[src/rtl/vga_capture_ctrl.sv]
// Avalon-MM slave that arms on software start, waits for a VGA frame boundary and
// captures one rectangular pixel window into an on-chip FIFO for HPS readout.
module vga_capture_ctrl #(
  parameter int unsigned FIFO_DEPTH = 64,
  parameter int unsigned XW         = 11,
  parameter int unsigned YW         = 10
) (
  input  logic        clk,
  input  logic        reset,
  input  logic        chipselect,
  input  logic        read,
  input  logic        write,
  input  logic [7:0]  address,
  input  logic [31:0] writedata,
  output logic [31:0] readdata,
  input  logic [7:0]  VGA_R,
  input  logic [7:0]  VGA_G,
  input  logic [7:0]  VGA_B,
  input  logic        HSYNC,
  input  logic        VSYNC,
  input  logic        pix_en,
  output logic        busy,
  output logic        irq
);

  localparam int unsigned AW = (FIFO_DEPTH > 1) ? $clog2(FIFO_DEPTH) : 1;
  localparam int unsigned LW = AW + 1;
  localparam int unsigned CW = XW + YW;

  localparam logic [7:0] ADDR_CTRL   = 8'd0;
  localparam logic [7:0] ADDR_STATUS = 8'd1;
  localparam logic [7:0] ADDR_WIN_X  = 8'd2;
  localparam logic [7:0] ADDR_WIN_Y  = 8'd3;
  localparam logic [7:0] ADDR_DATA   = 8'd4;

  typedef enum logic [1:0] {IDLE, ARMED, CAPTURE, DONE} state_t;

  state_t            state;
  logic [XW-1:0]     x_cnt, win_x0, win_w;
  logic [YW-1:0]     y_cnt, win_y0, win_h;
  logic              hsync_q, vsync_q;
  logic [23:0]       mem [FIFO_DEPTH];
  logic [AW-1:0]     wr_ptr, rd_ptr;
  logic [LW-1:0]     level;
  logic              done, overflow;
  logic [CW-1:0]     cap_cnt, cap_target;

  logic              ctrl_wr, start_cmd, abort_cmd, win_wr_ok;
  logic              frame_start, frame_end;
  logic [XW:0]       x_hi;
  logic [YW:0]       y_hi;
  logic              x_in, y_in, in_win, capturing;
  logic              pop, push, fifo_full, flush, last_pix;
  logic              unused_wdata;

  assign unused_wdata = ^writedata;

  // Bus command and raster window decode
  always_comb begin
    ctrl_wr     = chipselect && write && (address == ADDR_CTRL);
    abort_cmd   = ctrl_wr && writedata[1];
    start_cmd   = ctrl_wr && writedata[0] && !writedata[1];
    win_wr_ok   = chipselect && write && (state != ARMED) && (state != CAPTURE);
    frame_start = !vsync_q && VSYNC;
    frame_end   = vsync_q && !VSYNC;
    x_hi        = {1'b0, win_x0} + {1'b0, win_w};
    y_hi        = {1'b0, win_y0} + {1'b0, win_h};
    x_in        = ({1'b0, x_cnt} >= {1'b0, win_x0}) && ({1'b0, x_cnt} < x_hi);
    y_in        = ({1'b0, y_cnt} >= {1'b0, win_y0}) && ({1'b0, y_cnt} < y_hi);
    in_win      = pix_en && x_in && y_in;
    capturing   = (state == CAPTURE) && in_win && !abort_cmd;
    pop         = chipselect && read && (address == ADDR_DATA) && (level != '0);
    fifo_full   = (level == LW'(FIFO_DEPTH));
    push        = capturing && (!fifo_full || pop);
    flush       = abort_cmd || (start_cmd && ((state == IDLE) || (state == DONE)));
    cap_target  = CW'(win_w) * CW'(win_h);
    last_pix    = ((cap_cnt + CW'(1)) == cap_target);
  end

  // Raster position tracking
  always_ff @(posedge clk) begin
    if (reset) begin
      x_cnt   <= '0;
      y_cnt   <= '0;
      hsync_q <= 1'b1;
      vsync_q <= 1'b1;
    end else begin
      hsync_q <= HSYNC;
      vsync_q <= VSYNC;
      if (!HSYNC)
        x_cnt <= '0;
      else if (pix_en)
        x_cnt <= x_cnt + XW'(1);
      if (!VSYNC)
        y_cnt <= '0;
      else if (hsync_q && !HSYNC)
        y_cnt <= y_cnt + YW'(1);
    end
  end

  // Window geometry, frozen while a capture is pending
  always_ff @(posedge clk) begin
    if (reset) begin
      win_x0 <= '0;
      win_w  <= '0;
      win_y0 <= '0;
      win_h  <= '0;
    end else if (win_wr_ok) begin
      if (address == ADDR_WIN_X) begin
        win_x0 <= writedata[XW-1:0];
        win_w  <= writedata[16 +: XW];
      end else if (address == ADDR_WIN_Y) begin
        win_y0 <= writedata[YW-1:0];
        win_h  <= writedata[16 +: YW];
      end
    end
  end

  always_ff @(posedge clk) begin
    if (push)
      mem[wr_ptr] <= {VGA_R, VGA_G, VGA_B};
  end

  always_ff @(posedge clk) begin
    if (reset || flush) begin
      wr_ptr <= '0;
      rd_ptr <= '0;
      level  <= '0;
    end else begin
      if (push)
        wr_ptr <= wr_ptr + AW'(1);
      if (pop)
        rd_ptr <= rd_ptr + AW'(1);
      if (push && !pop)
        level <= level + LW'(1);
      else if (pop && !push)
        level <= level - LW'(1);
    end
  end

  // Capture sequencer; busy is updated alongside every state change
  always_ff @(posedge clk) begin
    if (reset) begin
      state    <= IDLE;
      done     <= 1'b0;
      overflow <= 1'b0;
      cap_cnt  <= '0;
      busy     <= 1'b0;
    end else if (abort_cmd) begin
      state <= IDLE;
      done  <= 1'b0;
      busy  <= 1'b0;
    end else begin
      case (state)
        IDLE, DONE: begin
          if (start_cmd) begin
            overflow <= 1'b0;
            cap_cnt  <= '0;
            if ((win_w == '0) || (win_h == '0)) begin
              state <= DONE;
              done  <= 1'b1;
              busy  <= 1'b0;
            end else begin
              state <= ARMED;
              done  <= 1'b0;
              busy  <= 1'b1;
            end
          end
        end
        ARMED: begin
          if (frame_start)
            state <= CAPTURE;
        end
        CAPTURE: begin
          if (in_win) begin
            cap_cnt <= cap_cnt + CW'(1);
            if (!push)
              overflow <= 1'b1;
          end
          if ((in_win && last_pix) || frame_end) begin
            state <= DONE;
            done  <= 1'b1;
            busy  <= 1'b0;
          end
        end
        default: begin
          state <= IDLE;
          busy  <= 1'b0;
        end
      endcase
    end
  end

  assign irq = done;

  always_comb begin
    readdata = '0;
    case (address)
      ADDR_CTRL, ADDR_STATUS: begin
        readdata[0]      = busy;
        readdata[1]      = done;
        readdata[2]      = overflow;
        readdata[8 +: 16] = 16'(level);
      end
      ADDR_WIN_X: begin
        readdata[XW-1:0]  = win_x0;
        readdata[16 +: XW] = win_w;
      end
      ADDR_WIN_Y: begin
        readdata[YW-1:0]  = win_y0;
        readdata[16 +: YW] = win_h;
      end
      ADDR_DATA: begin
        if (level != '0)
          readdata = {mem[rd_ptr], 8'h00};
      end
      default: readdata = '0;
    endcase
  end

endmodule

[config.mk]
export PLATFORM = asap7
export DESIGN_NAME = vga_capture_ctrl
export DESIGN_NICKNAME = d
export VERILOG_FILES = /design/src/rtl/vga_capture_ctrl.sv
export SDC_FILE = /design/constraint.sdc
export NUM_CORES = 2
export LEC_CHECK = 0
export BUFFER_PORTS_ARGS = -buffer_cell BUFx2_ASAP7_75t_R
export CAP_MARGIN = 5
export CORE_MARGIN = 1.2
export CORE_UTILIZATION = 63
export CORNER = WC
export DETAILED_ROUTE_END_ITERATION = 10
export PLACE_DENSITY = 0.82
export REMOVE_ABC_BUFFERS = 1
export SLEW_MARGIN = 40
export SYNTH_ARGS = -nofsm -noshare
export SYNTH_HDL_FRONTEND = slang
export SYNTH_SLANG_ARGS = --single-unit
[constraint.sdc]
# times in ps, capacitances in fF
create_clock -name clk -period 1790 [get_ports clk]
set_input_delay 179 -clock clk [delete_from_list [all_inputs] [get_ports clk]]
set_output_delay 179 -clock clk [all_outputs]
set_load 10 [all_outputs]
After elaboration in Yosys (flattened, before gate mapping)
Memory sizes are Yosys's and may differ from the RTL's. A register that Yosys moved wholly into a read port is not among the register bits.
Index checks and enable logic that the tools add are counted.
{"block": "totals", "register_bits": 110, "latch_bits": 0, "mem_bits_rw": 1536, "mem_bits_ro": 0, "output_inout_bits": 34, "n_memories": 1}
{"block": "classes", "addsub": 9, "n_mul": 1, "div": 0, "n_lt_le_gt_ge": 4, "n_eq_ne": 16, "n_shift": 0, "muxes": 36, "bitwise": 4, "reduce_logical": 56}
{"name": "mem", "words": 64, "width": 24, "rd": 1, "rd_clocked_by_memory_dff": 1, "write_ports": 1, "line_no": "42", "source": "logic [23:0] mem [FIFO_DEPTH];"}
{"operator": "$mux 21", "n": 2}
{"operator": "$pmux 21 s2", "n": 1}
{"operator": "$mux 32", "n": 1}
{"operator": "$logic_and 1x1->1", "n": 24}
{"operator": "$pmux 8 s3", "n": 1}
{"operator": "$add 21x1->21 const B", "n": 1}
{"operator": "$eq 21x21->1", "n": 1}
{"operator": "$mul 11x10->21", "n": 1}
{"operator": "$eq 8x2->1 const B", "n": 2}
{"operator": "$pmux 5 s3", "n": 1}
{"operator": "$mux 7", "n": 2}
{"operator": "$add 11x11->12", "n": 1}
{"operator": "$add 6x1->6 const B", "n": 2}
{"operator": "$lt 11x12->1", "n": 1}
{"operator": "$mux 6", "n": 2}
{"operator": "$pmux 2 s3", "n": 2}
{"operator": "$pmux 3 s4", "n": 1}
{"operator": "$add 10x10->11", "n": 1}
{"operator": "$add 11x1->11 const B", "n": 1}
{"operator": "$ge 11x11->1", "n": 1}
{"operator": "$logic_not 11->1", "n": 1}
{"operator": "$lt 10x11->1", "n": 1}
{"operator": "$mux 1", "n": 11}
{"operator": "$add 10x1->10 const B", "n": 1}
{"operator": "other kinds (29)", "n": 63}

Logic depth before layout (Yosys ltp)
{"block": "logic_depth", "depth_word": 12, "depth_mapped": 25, "mapped_depth_nobuf": 22}

Least setup slack after synthesis
OpenSTA, ideal clock, no wires.
{"block": "synth_timing", "kind": "reg2reg", "from": "reg win_h[1]", "to": "reg state[0]", "setup_time_ps": 27.3, "t_arrival_ps": 1403.7, "t_required_ps": 1762.7, "setup_slack_ps": 359.0, "stages_incl_launch_ff": 24, "n_path_buf": 3, "path_cell_list": "DFFHQNx1 -> BUFx2 -> BUFx2 -> NOR2x1 -> FAx1 -> INVx1 -> FAx1 -> INVx1 -> FAx1 -> INVx1 -> FAx1 -> INVx1 -> FAx1 -> XOR2x2 -> XNOR2x2 -> XNOR2x2 -> XNOR2x2 -> OR5x1 -> OR5x1 -> OR5x1 -> OR5x1 -> NAND2x1 -> OA211x2 -> BUFx3"}
{"block": "synth_via", "elab_chain_cells": 8}
{"item": "from (decl)", "line_no": "40", "source": "logic [YW-1:0] y_cnt, win_y0, win_h;"}
{"item": "from (signal assigned)", "line_no": "114", "source": "win_h <= writedata[16 +: YW];"}
{"item": "parallel branches: the longest is 4 deep, another holds $mul 11x10->21"}
{"item": "$logic_and 1x1->1 *", "line_no": "180", "source": "if ((in_win && last_pix) || frame_end) begin"}
{"item": "$logic_or 1x1->1 *", "line_no": "180"}
{"item": "$ne 2x1->1 (no line) *"}
{"item": "$reduce_and 3->1 (no line) *"}
{"item": "to (signal assigned)", "line_no": "172", "source": "state <= CAPTURE;"}
{"item": "to (signal assigned)", "line_no": "181", "source": "state <= DONE;"}
{"item": "to (signal assigned)", "line_no": "187", "source": "state <= IDLE;"}
{"item": "to (decl)", "line_no": "38", "source": "state_t state;"}
Every way passes the cells marked *.
A chain may end at the register's enable or synchronous reset.

Final worst setup path
{"block": "layout_timing", "from": "reg win_h[2]", "to": "reg state[0]"}
Same word-level chain as after synthesis.

==> qor.yml <==
outcome: "finished, final reports clean"
total_power_mw: 1.70
p_int_mw: 1.35
yosys.area_share.simple_pct: 24.1
holdCritStartpoint: "VGA_R[3]"
period_needed_ps: 1546
h-tree-depth: 3
worst_path_max_delay_cell: "FAx1"
cp_num_buf_inv: 6
worstSetupEndpointType: "flip-flop"
place_area_um2: 1230
dp.cells: 9892
setup-tns-final_ps: 0
cp-start-kind: "flip-flop"
syn-cell-area_um2: 1250
ctsHoldBuffers: 0
cts_resized: 0
hpwl_um: 17800
ys_ff_latch: 1652
yosysUniqueCellTypes: 40
final_layout_size_suffix_gt1_share_pct: 34.9
max_freq_mhz: 647
root_buffer: "BUFx16f"
slew_viol_final: 0
worst_slew_pin_slew_ps: 222
slowest_delay_ps: 148
grt_max_degree: 95
cts_sinks: 1652
place_congestion: 0.596
cap_viol_max_count: 0
core-area_um2: 1970
clockBufferDepth: 3
synthArstFlopShare_pct: 0
worst-path-max-fanout: 11
path_depth: 22
drc_errors: 0
wl_per_cell_um: 2.80
wl_um: 28600
switchingPower_uw: 330
final_area_um2: 1310
synth_common_cells: "NAND2x1 (1936), DFFHQNx1 (1652), OA21x2 (1551)"
worstHoldPathCells: 2
post-route-period-util_pct: 86.3
area_growth_pct: 5.14
ios: 106
critical_path_class: "flip-flop to flip-flop"
finClkSkew_ps: 17.0
rows: 164
synthXorXnorAreaFrac_pct: 1.99
drtAntennaViolNets: 0
dieArea_um2: 2200
r2r-start: "win_h[2]$_SDFFE_PP0P_"
grt_pass1_vias: 76831
grt_use_total_pct: 14.9
rrSetupSlack_ps: 244
path_clk_slew_ps: 22
hold_violations: 0
drtIter0Drc: 2339
synth_top_area_share_pct: 38.7
initial_core_util_pct: 63.4
setup-violations-final: 0
p_sw_share_pct: 19.4
grt_pass1_wl_um: 42400
synth-compound-area-share_pct: 24.4
synth_most_common_cell: "NAND2x1"
path_cells: "BUFx2, NOR2x1, FAx1, INVx1, FAx1, XOR2x2, FAx1, INVx1, FAx1, BUFx2, BUFx2, BUFx2, XNOR2x2, XNOR2x2, OR4x1, OA211x2, OR5x1, OR5x1, OR5x1, OR5x1, NAND2x1, OA211x2"
cts_tree: "built"
synthCells: 10131
synthAdderAreaFrac_pct: 1.47
postCtsSetupBuffers: 0
r2r_cells: 22
ys.flop_type: "DFFHQNx1"
clk_latency_ps: 142
ys_seq_area_share_pct: 38.7
syn_area_per_cell_um2: 0.123
synth_comb_area_leader: "compound AO/OA/AOI/OAI gates"
pwr-share-clk_pct: 46.3
power.density_nw_per_um2: 1300
gr-total-overflow: 0
cts_buffers: 91
cp.arrival_ps: 1662
synth.area.top_cells: "DFFHQNx1 (39%), NAND2x1 (14%), OA21x2 (13%)"
hold_class: "input pin to flip-flop"
num_antenna_cells: 0
io_buffers: 95
pwr-share-comb_pct: 2.8
fp.dieW_um: 46.9
nets: 9855
stdcell_count: 10194
die_y_um: 46.9
rsz0062_at_grt: "no"
via_per_inst: 8.67
drtPass1Iterations: 5
vias: 88366
yosys.area.top_type: "DFFHQNx1"
vdd_drop_max_mv: 1.05
timing.rr.end: "state[0]$_SDFFE_PP0P_"
yosys_warnings: 1
cp.required_ps: 1907
slew_headroom_pct: 30.8
crit_family: "simple AND/OR/NAND/NOR gates"
leakage_nw: 20100
pwr-share-seq_pct: 50.9
min_to: "mem[14][19]$_DFFE_PP_"
-- worst max-delay path by stage --
stage	startpoint	end	slack, ps
final	win_h[2]$_SDFFE_PP0P_	state[0]$_SDFFE_PP0P_	244
after global routing	win_h[2]$_SDFFE_PP0P_	state[1]$_SDFFE_PP0P_	194
after CTS	win_h[2]$_SDFFE_PP0P_	state[0]$_SDFFE_PP0P_	249
after detailed placement	win_h[2]$_SDFFE_PP0P_	state[0]$_SDFFE_PP0P_	252
after global placement	win_h[2]$_SDFFE_PP0P_	state[0]$_SDFFE_PP0P_	249
after floorplan	flip-flop	readdata[14]	-10565
-- power by group through the flow --
stage	Sequential, mW	Clock, mW	Combinational [mW]
final	0.867	0.789	0.0479
after global routing	0.867	0.813	0.0489
after CTS	0.868	0.788	0.0446
after detailed placement	0.896	0	0.0445
after global placement	0.896	0	0.0412
after floorplan	0.896	0	0.0208
-- kinds of logic after synthesis --
group                      Yosys count
and+or+nand+nor                   3408
AOI/OAI and AO/OA                 2835
buffers and inverters             1982
DFF                               1652
xor gates and xnor gates           155
adders and majority gates           99
-- worst register-to-register path, stage delays in order, from the launching register on --
cell and delay (ps):
DFFHQNx1 146, BUFx2 87, NOR2x1 35, FAx1 67
INVx1 30, FAx1 102, XOR2x2 73, FAx1 54
INVx1 30, FAx1 148, BUFx2 53, BUFx2 33
BUFx2 31, XNOR2x2 45, XNOR2x2 59, OR4x1 60
OA211x2 55, OR5x1 67, OR5x1 80, OR5x1 77
OR5x1 100, NAND2x1 46, OA211x2 48
-- area by class of cell --
| class | count | area (um^2) |
|---|---|---|
| clock buffer | 141 | 48.7 |
| clock inverter | 25 | 2.96 |
| fill | 9137 | 655 |
| inverter | 950 | 41.8 |
| multi-input combinational | 6497 | 647 |
| sequential | 1652 | 482 |
| tap | 411 | 12.0 |
| timing repair buffer | 518 | 75.2 |
-- layout by cell type, fill, tap and decap left out, drive strengths merged, types with 8 or more instances in the layout --
cell,count
OR4,59
OAI21,64
AOI211,8
AND4,15
AO21,295
OA22,8
OR2,66
DFFHQN,1652
NAND2,1936
XOR2,42
OR5,32
MAJ,26
AND3,188
NOR2,260
FA,73
AO32,16
BUF,659
AND2,60
AO22,10
OR3,780
AO221,12
INV,972
OA21,1551
OA211,827
XNOR2,113
-- layer usage --
layer	global-route usage (%)	part of all wire, %	up-vias	wire length (um)
M4	3.68	15	482	4250
M7	0	0	-	0
M2	35.0	33	48704	9490
M5	2.05	2.0	13	580
M6	0	0.038	0	11
M1	-	-	32557	-
M3	31.5	50	6610	14300
-- registers in the layout (all words and copies together) (netlist names), named ones only --
name / flops
mem: 1536
cap_cnt: 21
win_w: 11
win_x0: 11
x_cnt: 11
win_h: 10
win_y0: 10
y_cnt: 10
level: 7
rd_ptr: 6
wr_ptr: 6
state: 2
busy: 1
hsync_q: 1
irq: 1
overflow: 1
vsync_q: 1
-- stage by stage --
| step | hold WS [ps] | worst slack [ps] | util, % |
|---|---|---|---|
| 6_report | 80.3 | 244 | 66.7 |
| 5_1_grt | 70.1 | 194 | 66.7 |
| 4_1_cts | 72.3 | 249 | 65.1 |
| 3_5_place_dp | 95.9 | 252 | 62.5 |
| 3_3_place_gp | 96.0 | 249 | 61.5 |
| 2_1_floorplan | 85.1 | -10565 | - |
Note: power is estimated with default switching activity, not from simulation.
